--- src/rtl/seq_det_pkg.sv ---
// Shared types, default pattern constants and the round-robin pick function
// for the channel-shared serial pattern detector.
package seq_det_pkg;

  typedef enum logic [0:0] {RUN, FLUSH} sched_state_t;

  localparam int unsigned PAT_W_DEF = 4;
  localparam logic [PAT_W_DEF-1:0] PATTERN_DEF = 4'b1011;
  localparam int unsigned MaxCh = 16;

  // First valid channel searching from ptr+1, wrapping modulo n_ch.
  function automatic int unsigned rr_pick(input logic [MaxCh-1:0] valid,
                                          input int unsigned ptr,
                                          input int unsigned n_ch);
    int unsigned pick;
    int unsigned idx;
    logic found;
    logic [MaxCh-1:0] sh;
    pick  = 0;
    found = 1'b0;
    for (int unsigned k = 1; k <= MaxCh; k++) begin
      idx = (ptr + k) % n_ch;
      sh  = valid >> idx;
      if (!found && (k <= n_ch) && sh[0]) begin
        pick  = idx;
        found = 1'b1;
      end
    end
    return pick;
  endfunction

endpackage

--- src/rtl/seq_det_ctx.sv ---
// One channel's detection context: bit history, fill count and match compare.
// With SEQ_DET_CNT_EN defined, also a saturating per-channel hit counter.
module seq_det_ctx #(
  parameter int unsigned PAT_W = 4,
  parameter logic [PAT_W-1:0] PATTERN = '0
`ifdef SEQ_DET_CNT_EN
  ,
  parameter int unsigned CNT_W = 8
`endif
) (
  input  logic clk_i,
  input  logic rst_i,
  input  logic load_i,
  input  logic bit_i,
  input  logic clr_i,
  output logic hit_o
`ifdef SEQ_DET_CNT_EN
  ,
  output logic [CNT_W-1:0] cnt_o
`endif
);

  localparam int unsigned FillW = $clog2(PAT_W + 1);
  localparam logic [FillW-1:0] Full = FillW'(PAT_W);

  // The oldest bit is shifted out on the next load, so only PAT_W-1 bits are kept.
  logic [PAT_W-2:0] hist_q;
  logic [PAT_W-1:0] hist_d;
  logic [FillW-1:0] fill_q, fill_d;

  always_comb begin
    hist_d = {hist_q, bit_i};
    fill_d = (fill_q == Full) ? fill_q : fill_q + 1'b1;
    hit_o  = load_i && (hist_d == PATTERN) && (fill_d == Full);
  end

  always_ff @(posedge clk_i) begin
    if (rst_i || clr_i) begin
      hist_q <= '0;
      fill_q <= '0;
    end else if (load_i) begin
      hist_q <= hist_d[PAT_W-2:0];
      fill_q <= fill_d;
    end
  end

`ifdef SEQ_DET_CNT_EN
  logic [CNT_W-1:0] cnt_q;

  always_ff @(posedge clk_i) begin
    if (rst_i || clr_i) begin
      cnt_q <= '0;
    end else if (hit_o && (cnt_q != '1)) begin
      cnt_q <= cnt_q + 1'b1;
    end
  end

  assign cnt_o = cnt_q;
`endif

endmodule

--- src/rtl/seq_det_sched.sv ---
// Round-robin sharing of one overlapping pattern detector across N_CH serial channels,
// with a sequenced context flush. SEQ_DET_CNT_EN adds per-channel hit counters (hit_cnt).
module seq_det_sched
  import seq_det_pkg::*;
#(
  parameter int unsigned N_CH = 4,
  parameter int unsigned PAT_W = PAT_W_DEF,
  parameter logic [PAT_W-1:0] PATTERN = PATTERN_DEF
`ifdef SEQ_DET_CNT_EN
  ,
  parameter int unsigned CNT_W = 8
`endif
) (
  input  logic                    clk,
  input  logic                    rst,
  input  logic [N_CH-1:0]         ch_valid,
  input  logic [N_CH-1:0]         ch_bit,
  output logic [N_CH-1:0]         ch_ready,
  input  logic                    flush_req,
  output logic                    flush_busy,
  output logic                    flush_done,
  output logic                    det_valid,
  output logic [$clog2(N_CH)-1:0] det_ch
`ifdef SEQ_DET_CNT_EN
  ,
  output logic [N_CH*CNT_W-1:0]   hit_cnt
`endif
);

  localparam int unsigned ChW = $clog2(N_CH);
  localparam logic [ChW-1:0] LastCh = ChW'(N_CH - 1);

  sched_state_t   state_q, state_d;
  logic [ChW-1:0] ptr_q, ptr_d;
  logic [ChW-1:0] flush_idx_q, flush_idx_d;
  logic [ChW-1:0] grant;
  logic           flush_done_d;
  logic [N_CH-1:0] hit;
  logic [N_CH-1:0] clr;
  int unsigned    pick;

  // Flush request blocks any same-cycle transfer.
  always_comb begin
    pick     = rr_pick(MaxCh'(ch_valid), 32'(ptr_q), N_CH);
    grant    = ChW'(pick);
    ch_ready = '0;
    if ((state_q == RUN) && !flush_req && (|ch_valid)) begin
      ch_ready[grant] = 1'b1;
    end
  end

  always_comb begin
    state_d      = state_q;
    ptr_d        = ptr_q;
    flush_idx_d  = flush_idx_q;
    flush_done_d = 1'b0;
    unique case (state_q)
      RUN: begin
        if (|ch_ready) ptr_d = grant;
        if (flush_req) begin
          state_d     = FLUSH;
          flush_idx_d = '0;
        end
      end
      FLUSH: begin
        flush_idx_d = flush_idx_q + 1'b1;
        if (flush_idx_q == LastCh) begin
          state_d      = RUN;
          ptr_d        = LastCh;
          flush_idx_d  = '0;
          flush_done_d = 1'b1;
        end
      end
      default: state_d = RUN;
    endcase
  end

  for (genvar i = 0; i < N_CH; i++) begin : g_ctx
    assign clr[i] = (state_q == FLUSH) && (flush_idx_q == ChW'(i));

    seq_det_ctx #(
      .PAT_W  (PAT_W),
`ifdef SEQ_DET_CNT_EN
      .CNT_W  (CNT_W),
`endif
      .PATTERN(PATTERN)
    ) u_ctx (
      .clk_i  (clk),
      .rst_i  (rst),
      .load_i (ch_ready[i]),
      .bit_i  (ch_bit[i]),
      .clr_i  (clr[i]),
      .hit_o  (hit[i])
`ifdef SEQ_DET_CNT_EN
      ,
      .cnt_o  (hit_cnt[i*CNT_W +: CNT_W])
`endif
    );
  end

  always_ff @(posedge clk) begin
    if (rst) begin
      state_q     <= RUN;
      ptr_q       <= LastCh;
      flush_idx_q <= '0;
      det_valid   <= 1'b0;
      det_ch      <= '0;
      flush_done  <= 1'b0;
    end else begin
      state_q     <= state_d;
      ptr_q       <= ptr_d;
      flush_idx_q <= flush_idx_d;
      det_valid   <= |hit;
      if (|ch_ready) det_ch <= grant;
      flush_done  <= flush_done_d;
    end
  end

  assign flush_busy = (state_q == FLUSH);

endmodule
--- config.mk ---
export PLATFORM = asap7
export DESIGN_NAME = seq_det_sched
export DESIGN_NICKNAME = d
export VERILOG_FILES = /design/src/rtl/seq_det_pkg.sv /design/src/rtl/seq_det_ctx.sv /design/src/rtl/seq_det_sched.sv
export SDC_FILE = /design/constraint.sdc
export NUM_CORES = 1
export LEC_CHECK = 0
export ABC_AREA = 1
export CORE_ASPECT_RATIO = 1.5
export CORE_MARGIN = 1
export CORE_UTILIZATION = 43
export CORNER = WC
export CTS_CLUSTER_DIAMETER = 20
export DETAILED_ROUTE_END_ITERATION = 8
export DONT_BUFFER_PORTS = 1
export GPL_TIMING_DRIVEN = 1
export PLACE_DENSITY = 0.69
export SYNTH_ARGS = -nofsm -noshare
export SYNTH_HDL_FRONTEND = slang
export SYNTH_SLANG_ARGS = --single-unit
--- constraint.sdc ---
# times in ps, capacitances in fF
create_clock -name clk -period 732 [get_ports clk]
set_input_delay 73.2 -clock clk [delete_from_list [all_inputs] [get_ports clk]]
set_output_delay 73.2 -clock clk [all_outputs]
set_load 2 [all_outputs]
==> impl_results.md, run 1 <==
* Cell area after placement at 33.3 um^2
* Worst path required time at 659 ps
* Final nets at 285
* Max-cap violations at 0
* Post-route cell area at 34.7 um^2
* Core Area at 73.9 um^2
* Hold crit path type: in -> reg
* Most frequent cells in the layout: INVx1 (40), NAND2x1 (35), DFFHQNx1 (32)
* Hold_ws at 7.49 ps
* Number of synthesized register bits at 33
* Area grow syn2layout at 7.22%
* Synth top area share at 0.298
* Total grt overflow at 0
* Syn Nets at 283
* Least-Margin Pin Slew at 124 ps
* Overall power at 0.122 mW
* Global-route wire length before repair at 812 um
* Fmax at 1430 MHz
* Most common cell after layout, fill and taps aside: INVx1
* Setup TNS at 0 ps
* Root buffer cell: BUFx2
* Syn_area_per_cell at 0.119 um^2
* Pins over their slew limit at 0
* DRC Markers at 0
* Cts bufs inserted at 5
* Die Span Y at 12.6 um
* Antenna Cells at 0
* Routability cong. at 0.539
* Share of cells above drive strength 1 at 0.197
* Max Root-Sink Buffers at 2
* Skew-Pair Late Insertion Delay at 77 ps
* Die X at 9.08 um
* Power per cell area at 3510 mW/mm^2
* DRT antenna net count at 0
* Vias in the first global route at 1,919
* WS Path Type: reg -> out
* Buffers on Ports at 0
* Status: finished, final reports clean
* Core Rows at 39
* Starting density of the core at 0.437
* Post-Synthesis Cells at 272
* Total GRT Usage at 0.0552
* RSZ-0062 raised after global routing: no
* Max FO, Critical Path at 12
* Synth area leader: DFFHQNx1
* Avg Vias per Cell at 5.63
* Slew HR at 0.614
* Via count at 1,982
* Final Hold Fails at 0
* Die area at 115 um^2
* Warnings, synthesis at 1
* Sequential share of the synthesized area at 0.298
* Clock Skew at 8.27 ps
* Worst setup SP type: flop
* Crit end category: primary output
* Top Ports at 20
* Clock sink count at 33
* Pleak at 385 nW
* TritonCTS clock tree: built
* Setup violations, final at 0
* Routed len/inst at 1.35 um
* Fin util at 0.469
* H-tree depth at 2
* Post-Route WL at 476 um
* DRT Pass-1 Iters at 3
* VDD IR-drop max at 1.30 mV
* Post-Syn Area at 32.3 um^2
* Tcrit/Tclk final at 0.953
* Final HPWL DP at 380 um
* Netlist cell types at 28
* Critical Path AT at 625 ps
* Synth area leaders: DFFHQNx1 (30%), AOI21x1 (9.7%), NAND2x1 (9.5%)
* Period minus WS final at 698 ps
* Worst-path clk slew at 50 ps
* Violation count after the first detailed-route iteration at 10
* Largest net degree at the start of global routing at 13
-- final cells by class --
type | count | area, um^2
sequential | 33 | 9.64
inverter | 45 | 2.08
timing repair buffer | 7 | 0.525
tap | 78 | 2.27
clock buffer | 7 | 0.919
fill | 408 | 39.3
multi-input combinational | 182 | 19.2
-- worst paths after layout --
check	from	to	slack (ps)	depth (start not counted)
min	rst	det_valid	7	2
max	ptr_q[0]	ch_ready[0]	34	9
max reg2reg	ptr_q[0]	g_ctx[3].u_ctx.fill_q[0]	153	10
min reg2reg	g_ctx[3].u_ctx.hist_q[0]	g_ctx[3].u_ctx.hist_q[0]	77	1
-- synth_stat cells, drive strengths merged --
library cell / count
OA211: 1
XOR2: 6
NAND3: 1
OR4: 2
AND3: 8
NAND2: 42
NOR2: 31
AO22: 1
OAI21: 9
AND4: 4
OR3: 9
AOI21: 27
XNOR2: 4
AOI211: 3
AND2: 3
BUF: 12
AO21: 17
DFFHQN: 33
OA21: 10
NOR3: 4
INV: 45
-- power by group --
part           total (mW)  internal [mW]  switching, mW
clock              0.0320         0.0181         0.0139
sequential         0.0507         0.0474        0.00329
combinational      0.0390         0.0135         0.0252
total               0.122         0.0789         0.0424
-- layer usage --
metal	global-route usage	routed length, um
M2	0.113	180
M3	0.114	248
M4	0.0183	28
M5	0.0246	19
M6	0	0
M7	0	0
-- worst max-delay path, cell delays in order, from the launching register on --
cell	delay, ps
DFFHQNx2	120
BUFx3	65
NAND2x1	47
AOI21x1	38
NOR2x2	38
AOI211x1	58
OAI21x1	62
INVx2	27
NAND2x2	47
INVx1	40
-- per-stage QoR --
step                cells  setup WS (ps)
floorplan             272            182
global placement      339           93.6
detailed placement    339           84.8
CTS                   349           13.4
global route          352           4.48
finish                352           34.2
-- repair_timing --
item	4_1_cts	5_1_grt
setup endpoints to repair	2	2
gates cloned	0	0
setup buffers	0	3
gates resized for setup	2	0
hold buffers	3	0
pin swaps	0	0
endpoints found under the hold margin	5	0
-- logic make-up after synthesis --
group,synth area share
AO/OA/AOI/OAI,0.231
XOR/XNOR,0.0496
buffers and inverters,0.108
flip-flops,0.298
AND/OR/NAND/NOR,0.313
-- flip-flops by register name (all words and copies together), names as in the netlist --
name                cells
flush_done              1
det_ch                  2
g_ctx.u_ctx.fill_q     12
det_valid               1
flush_busy              1
g_ctx.u_ctx.hist_q     12
flush_idx_q             2
ptr_q                   2
Power figures use the tool's default switching activity.
==> inputs of run 2 (changes only) <==
- ABC_AREA: 1 -> unset
- CTS_CLUSTER_DIAMETER: 20 -> 8
- PLACE_DENSITY: 0.69 -> 0.7
==> run 2 against run 1 <==
  * Utilization is 1.1 points lower
  * Clock-buffer cell count stayed put
  * Power shrank 35%
  * Synthesized cell count down 20%
  * Largest power group unchanged
  * Highest routed layer unchanged
==> impl_results.md, run 2 <==
* Routability cong. at 0.550 (was 0.539)
* Psw at 0.0212 mW (was 0.0424 mW)
* Sequential share of the synthesized area at 0.366 (was 0.298)
* Worst R2R End: g_ctx[0].u_ctx.fill_q[0] (was g_ctx[3].u_ctx.fill_q[0])
* Buffers on Ports at 0 (unchanged)
* DR WL M4 at 32 um (was 28 um)
* Top Ports at 20 (unchanged)
* Root buffer cell: BUFx2 (unchanged)
* Worst setup SP type: flop (unchanged)
* Die X at 8.38 um (was 9.08 um)
* Post-route setup slack at 203 ps (was 34.2 ps)
* Violation count after the first detailed-route iteration at 10 (unchanged)
* Skew-Pair Late Insertion Delay at 74 ps (was 77 ps)
* Routed length on M2 at 149 um (was 180 um)
* Register area at 9.62 um^2 (was 9.64 um^2)
* DRT Pass-1 Iters at 2 (was 3)
* Hold path startpoint: rst (unchanged)
* Uppermost layer routed: M5 (unchanged)
* Antenna Cells at 0 (unchanged)
* Worst-case reg-to-reg path depth at 7 (was 10)
* Largest net degree at the start of global routing at 11 (was 13)
* Die Span Y at 11.6 um (was 12.6 um)
* Routed len/inst at 1.48 um (was 1.35 um)
* Number of synthesized register bits at 33 (unchanged)
* Power per cell area at 2900 mW/mm^2 (was 3510 mW/mm^2)
* Clock share of power at 0.273 (was 0.263)
* Period minus WS final at 529 ps (was 698 ps)
* Crit end category: primary output (unchanged)
* Total GRT Usage at 0.0544 (was 0.0552)
* Reg2reg setup slack at 243 ps (was 153 ps)
* Warnings, synthesis at 1 (unchanged)
* WL M3 at 214 um (was 248 um)
* VDD IR-drop max at 0.593 mV (was 1.30 mV)
* Pre-CTS setup slack at 252 ps (was 84.8 ps)
* Pins over their slew limit at 0 (unchanged)
* Buffers and inverters on the worst path at 2 (was 3)
* Core Area at 59.7 um^2 (was 73.9 um^2)
* Post-Syn Area at 26.3 um^2 (was 32.3 um^2)
* Clock sink count at 33 (unchanged)
* CP max stage delay at 112 ps (was 120 ps)
* Slew HR at 0.556 (was 0.614)
* Post-CTS Repair Setup Buffers at 0 (unchanged)
* Max FO, Critical Path at 9 (was 12)
* Cts bufs inserted at 5 (unchanged)
* Most frequent cells in the layout: INVx1 (34), DFFHQNx1 (33), NAND2x1 (18), OA211x2 (18), NOR2x1 (18) (was INVx1 (40), NAND2x1 (35), DFFHQNx1 (32))
* Syn_area_per_cell at 0.121 um^2 (was 0.119 um^2)
* Hold endpoint: g_ctx[1].u_ctx.fill_q[2] (was det_valid)
* Worst path required time at 659 ps (about the same)
* DRC Markers at 0 (unchanged)
* Synth cell count leaders: INVx1 (34), DFFHQNx1 (33), NAND2x1 (18), NOR2x1 (18), OA211x2 (18) (was INVx1 (40), NAND2x1 (35), DFFHQNx1 (33), NOR2x1 (28), AOI21x1 (27))
* Clock Skew at 6.30 ps (was 8.27 ps)
* Leading registers by flop count: g_ctx.u_ctx.fill_q x12, g_ctx.u_ctx.hist_q x12 (unchanged)
* Critical Path AT at 456 ps (was 625 ps)
* Global-route wire length before repair at 670 um (was 812 um)
* Total grt overflow at 0 (unchanged)
* Share of cells above drive strength 1 at 0.287 (was 0.197)
* Via count at 1,654 (was 1,982)
* Hold crit path type: in -> reg (unchanged)
* Slowest CP cell: DFFHQNx1 (was DFFHQNx2)
* Sequential share of power at 0.585 (was 0.417)
* WS Path Type: reg -> out (unchanged)
* Synth area leader: DFFHQNx1 (unchanged)
* Netlist cell types at 27 (was 28)
* Pleak at 320 nW (was 385 nW)
* H-tree depth at 2 (unchanged)
* Status: finished, final reports clean (unchanged)
* Vias in the first global route at 1,503 (was 1,919)
* Min-Delay Path Depth at 2 (unchanged)
* Core Rows at 35 (was 39)
* Final nets at 220 (was 285)
* Max Root-Sink Buffers at 2 (unchanged)
* Setup violations, final at 0 (unchanged)
* Worst-path clk slew at 46 ps (was 50 ps)
* Synth area leaders: DFFHQNx1 (37%), OA211x2 (8.0%), NAND2x1 (6.0%) (was DFFHQNx1 (30%), AOI21x1 (9.7%), NAND2x1 (9.5%))
* Cell Chain, Critical Path: INVx1 -> AO21x1 -> AOI221x1 -> NAND3x1 -> INVx2 (was BUFx3 -> NAND2x1 -> AOI21x1 -> NOR2x2 -> AOI211x1 -> OAI21x1 -> INVx2 -> NAND2x2 -> INVx1)
* Area of the multi-input gates at 13.3 um^2 (was 19.2 um^2)
* Layout Cells excl Fill at 279 (was 352)
* PostCTS Resize Cnt at 0 (was 2)
* TritonCTS clock tree: built (unchanged)
* Crit path max-delay family: flip-flops (was compound AO/OA/AOI/OAI gates)
* Tcrit/Tclk final at 0.723 (was 0.953)
* RSZ-0062 raised after global routing: no (unchanged)
* Post-Route WL at 414 um (was 476 um)
* Internal cell power at 0.0575 mW (was 0.0789 mW)
* Starting density of the core at 0.440 (was 0.437)
* Final HPWL DP at 317 um (was 380 um)
* Worst flop-to-flop path startpoint: ptr_q[1] (was ptr_q[0])
* Most common cell after layout, fill and taps aside: INVx1 (unchanged)
* Switching share of total power at 0.269 (was 0.348)
* Comb power frac at 0.142 (was 0.320)
* Post-Synthesis Cells at 217 (was 272)
* Avg Vias per Cell at 5.93 (was 5.63)
* Die area at 97.0 um^2 (was 115 um^2)
* Final Hold Fails at 0 (unchanged)
* FFs w/ async S/R, synth at 0 (unchanged)
* DRT antenna net count at 0 (unchanged)
* Area grow syn2layout at 4.00% (was 7.22%)
* Max-cap violations at 0 (unchanged)
* Post-Place Cells at 269 (was 339)
* Count leader, synth: INVx1 (unchanged)
* Fmax at 1890 MHz (was 1430 MHz)
* Syn Nets at 228 (was 283)
* Main synth FF type: DFFHQNx1 (unchanged)
* Setup TNS at 0 ps (unchanged)
* Fill cells at 289 (was 408)
* Synth top area share at 0.366 (was 0.298)
* Least-Margin Pin Slew at 142 ps (was 124 ps)
run 2: cell types whose count changed after synthesis, sizes merged, moves of 5 or more:
cell / before / now
AOI21: 27 / 2
NAND2: 42 / 18
OA211: 1 / 18
NOR2: 31 / 18
AND2: 3 / 12
INV: 45 / 36
AND3: 8 / 16
OR3: 9 / 1
OAI21: 9 / 2
BUF: 12 / 18
AO21: 17 / 12
XOR2: 6 / 1
run 2: stage by stage:
stage | instance area, um^2 | total power [mW] | hold WS (ps) | utilization
2_1_floorplan | 26.3 | 0.0595 | 64.5 | -
3_3_place_gp | 26.5 | 0.0589 | 65.1 | 0.444
3_5_place_dp | 26.5 | 0.0590 | 65.3 | 0.444
4_1_cts | 27.2 | 0.0795 | 1.28 | 0.455
5_1_grt | 27.3 | 0.0814 | 9.43 | 0.457
6_report | 27.3 | 0.0791 | 15.3 | 0.457
run 2: area by class of cell:
class                      count  share of cell area
multi-input combinational    130               0.486
sequential                    33               0.352
tap                           70              0.0747
inverter                      36              0.0587
clock buffer                   7              0.0203
timing repair buffer           3             0.00801
run 2: worst max-delay path by stage:
stage	slack [ps]	cells after the start	startpoint	to
after floorplan	284	6	ptr_q[1]	ch_ready[0]
after global placement	256	7	ptr_q[1]	g_ctx[0].u_ctx.fill_q[0]
after detailed placement	252	7	ptr_q[1]	g_ctx[0].u_ctx.fill_q[0]
after CTS	202	5	ptr_q[1]	ch_ready[0]
after global routing	176	5	ptr_q[1]	ch_ready[0]
final	203	5	ptr_q[1]	ch_ready[0]
run 2: repair_timing:
item / CTS / global route
hold buffers: 1 / 2
hold endpoints to repair: 2 / 2
setup endpoints to repair: 0 / 0
run 2: worst register-to-register path, delay by kind of cell (launching register included):
family | cells | stage delay [ps]
buf+inv | 2 | 92
flops | 1 | 112
compound gates | 4 | 210
simple gates | 1 | 73
run 2: power groups by stage:
| stage | clock network [mW] | registers (mW) | logic, mW |
|---|---|---|---|
| floorplan | 0 | 0.0478 | 0.0117 |
| global placement | 0 | 0.0480 | 0.0109 |
| detailed placement | 0 | 0.0480 | 0.0110 |
| CTS | 0.0221 | 0.0463 | 0.0111 |
| global route | 0.0232 | 0.0464 | 0.0118 |
| finish | 0.0216 | 0.0462 | 0.0112 |
run 2: logic make-up (layout without fill, tap and decap cells):
family                    after synthesis  after routing  synth area share
and+or+nand+nor                        75             75             0.267
buffers and inverters                  54             46             0.128
xor gates and xnor gates                3              3            0.0183
DFF                                    33             33             0.366
AOI/OAI and AO/OA                      52             52             0.220
run 2: routing by layer:
layer	track usage	up-vias
M1	-	693
M2	0.106	879
M3	0.111	67
M4	0.0254	15
M5	0.0237	0
M6	0	0
M7	0	-
==> inputs of run 3 (changes only) <==
- ABC_AREA: unset -> 1
- PLACE_DENSITY: 0.7 -> 0.72
- clock period: 732 -> 477 ps (I/O delays scaled with it)
==> run 3 against run 2 <==
  * The flow now finishes with violations (negative setup slack)
  * Via count up 37%
  * Largest cell class unchanged
  * Clock power increased by 73%
  * Critical path depth rose by 6
  * Sequential share of layout area is 11 points lower
==> impl_results.md, run 3 (synthesized netlist as in run 1, its figures left out) <==
* Final HPWL DP at 406 um (was 317 um)
* Avg Vias per Cell at 5.62 (was 5.93)
* Critical Path AT at 510 ps (was 456 ps)
* Violation count after the first detailed-route iteration at 27 (was 10)
* Routed len/inst at 1.33 um (was 1.48 um)
* Crit path max-delay family: simple AND/OR/NAND/NOR gates (was flip-flops)
* Die X at 9.08 um (was 8.38 um)
* Cell area after placement at 35.8 um^2 (was 26.5 um^2)
* Psw at 0.0722 mW (was 0.0212 mW)
* Cts bufs inserted at 5 (unchanged)
* Worst path required time at 429 ps (was 659 ps)
* Period minus WS final at 558 ps
* Skew-Pair Late Insertion Delay at 78 ps (was 74 ps)
* Worst setup SP type: flop (unchanged)
* Max Root-Sink Buffers at 2 (unchanged)
* Most frequent cells in the layout: INVx1 (37), BUFx2 (36), DFFHQNx1 (33) (was INVx1 (34), DFFHQNx1 (33), NAND2x1 (18), OA211x2 (18), NOR2x1 (18))
* Comb power frac at 0.429 (was 0.142)
* Routability cong. at 0.553 (was 0.550)
* Core Rows at 39 (was 35)
* Fill cells at 408 (was 289)
* Setup TNS at -1651 ps (was 0 ps)
* Crit end category: primary output (unchanged)
* Post-Place Cells at 370 (was 269)
* Most common cell on crit path: BUFx6f
* Total GRT Usage at 0.0614 (was 0.0544)
* Total grt overflow at 0 (unchanged)
* Overall power at 0.201 mW (was 0.0791 mW)
* Slew HR at 0.610 (was 0.556)
* VDD IR-drop max at 1.16 mV (was 0.593 mV)
* WL M3 at 297 um (was 214 um)
* Clock share of power at 0.185 (was 0.273)
* DRC Markers at 0 (unchanged)
* Largest net degree at the start of global routing at 12 (was 11)
* Post-route setup slack at -80.7 ps (was 203 ps)
* Share of cells above drive strength 1 at 0.363 (was 0.287)
* Buffers and inverters on the worst path at 3 (was 2)
* Worst-case reg-to-reg path depth at 14 (was 7)
* Final Hold Fails at 0 (unchanged)
* Pins over their slew limit at 0 (unchanged)
* DRT antenna net count at 0 (unchanged)
* Hold crit path type: in -> reg (unchanged)
* Internal cell power at 0.128 mW (was 0.0575 mW)
* Area grow syn2layout at 23.9% (was 4.00%)
* RSZ-0062 raised after global routing: yes (was no)
* Buffers on Ports at 0 (unchanged)
* CP Depth at 11 (was 5)
* Root buffer cell: BUFx2 (unchanged)
* WS Path Type: reg -> out (unchanged)
* Clock Skew at 8.12 ps (was 6.30 ps)
* Leading registers by flop count: g_ctx.u_ctx.fill_q x12, g_ctx.u_ctx.hist_q x12 (unchanged)
* Switching share of total power at 0.359 (was 0.269)
* Vias in the first global route at 2,172 (was 1,503)
* Worst-path clk slew at 50 ps (was 46 ps)
* DR WL M4 at 31 um (was 32 um)
* Pleak at 508 nW (was 320 nW)
* Cell Chain, Critical Path: BUFx6f -> BUFx6f -> NAND2x2 -> NAND2x2 -> NOR2x1 -> NOR2x1 -> NAND2x1 -> OAI21x1 -> OAI21x1 -> NOR2x2 -> BUFx6f (was INVx1 -> AO21x1 -> AOI221x1 -> NAND3x1 -> INVx2)
* Via count at 2,266 (was 1,654)
* Min-Delay Path Depth at 2 (unchanged)
* Routed length on M2 at 191 um (was 149 um)
* Hold_ws at 9.11 ps (was 15.3 ps)
* CP max stage delay at 102 ps (was 112 ps)
* Slowest CP cell: DFFHQNx1 (unchanged)
* DRT Pass-1 Iters at 2 (unchanged)
* TritonCTS clock tree: built (unchanged)
* Starting density of the core at 0.437 (was 0.440)
* Post-route cell area at 40.1 um^2 (was 27.3 um^2)
* Layout Cells excl Fill at 403 (was 279)
* Failing checks: negative setup slack
* Global-route wire length before repair at 904 um (was 670 um)
* Top Ports at 20 (unchanged)
* Most common cell after layout, fill and taps aside: INVx1 (unchanged)
* Tcrit/Tclk final at 1.17
* Least-Margin Pin Slew at 125 ps (was 142 ps)
* Final nets at 336 (was 220)
* Core Area at 73.9 um^2 (was 59.7 um^2)
* H-tree depth at 2 (unchanged)
* Die area at 115 um^2 (was 97.0 um^2)
* Max-cap violations at 0 (unchanged)
* Fmax at 1790 MHz
* Max FO, Critical Path at 5 (was 9)
* Status: finished with violations (was finished, final reports clean)
* Post-Route WL at 536 um (was 414 um)
* Setup violations, final at 32 (was 0)
* Die Span Y at 12.6 um (was 11.6 um)
* Antenna Cells at 0 (unchanged)
* Sequential share of power at 0.386 (was 0.585)
* Clock sink count at 33 (unchanged)
* Power per cell area at 5020 mW/mm^2 (was 2900 mW/mm^2)
==> run 3: stage by stage <==
stage,utilization,worst slack [ps]
floorplan,-,-40.0
global placement,0.484,-33.3
detailed placement,0.484,-35.1
CTS,0.526,-82.7
global route,0.542,-107
finish,0.542,-80.7
==> run 3: worst reg2reg max path: cells and delay by family (launching register included) <==
kind,cells,stage delay (ps)
buffers and inverters,4,169
AND/OR/NAND/NOR,7,162
flip-flops,1,102
AO/OA/AOI/OAI,3,91
==> run 3: metal layers <==
layer | global-route usage | share of wire
M2 | 0.117 | 0.36
M4 | 0.0201 | 0.058
M6 | 0 | 0
M7 | 0 | 0
M3 | 0.138 | 0.55
M5 | 0.0206 | 0.028
==> run 3: cell type report <==
class                   count  area [um^2]  share of cell area
repair buffers             58         5.50               0.137
clock buffers               6        0.569              0.0142
inverters                  45         2.16              0.0539
flip-flops and latches     33         9.62               0.240
well taps                  78         2.27              0.0568
clock inverters             1       0.0729             0.00182
multi-input cells         182         19.9               0.496
==> run 3: final timing paths <==
path / start / end / slack (ps)
worst max-delay path: ptr_q[0] / ch_ready[2] / -81
worst min-delay path: rst / g_ctx[0].u_ctx.fill_q[2] / 9
worst max register to register: ptr_q[0] / g_ctx[2].u_ctx.fill_q[2] / -72
worst min register to register: g_ctx[3].u_ctx.hist_q[0] / g_ctx[3].u_ctx.hist_q[0] / 77
==> run 3: repair_timing <==
| item | CTS | global route |
|---|---|---|
| hold buffers | 9 | 0 |
| setup buffers | 13 | 6 |
| endpoints found under the hold margin | 9 | 0 |
| cloned | 1 | 0 |
| pin swaps | 21 | 11 |
| setup endpoints to repair | 29 | 32 |
| gates resized for setup | 24 | 27 |
==> run 3: power groups by stage <==
stage,Combinational (mW),Clock [mW],Sequential [mW]
floorplan,0.0599,0,0.0797
global placement,0.0694,0,0.0803
detailed placement,0.0698,0,0.0803
CTS,0.0809,0.0380,0.0775
global route,0.0907,0.0398,0.0778
finish,0.0862,0.0373,0.0775
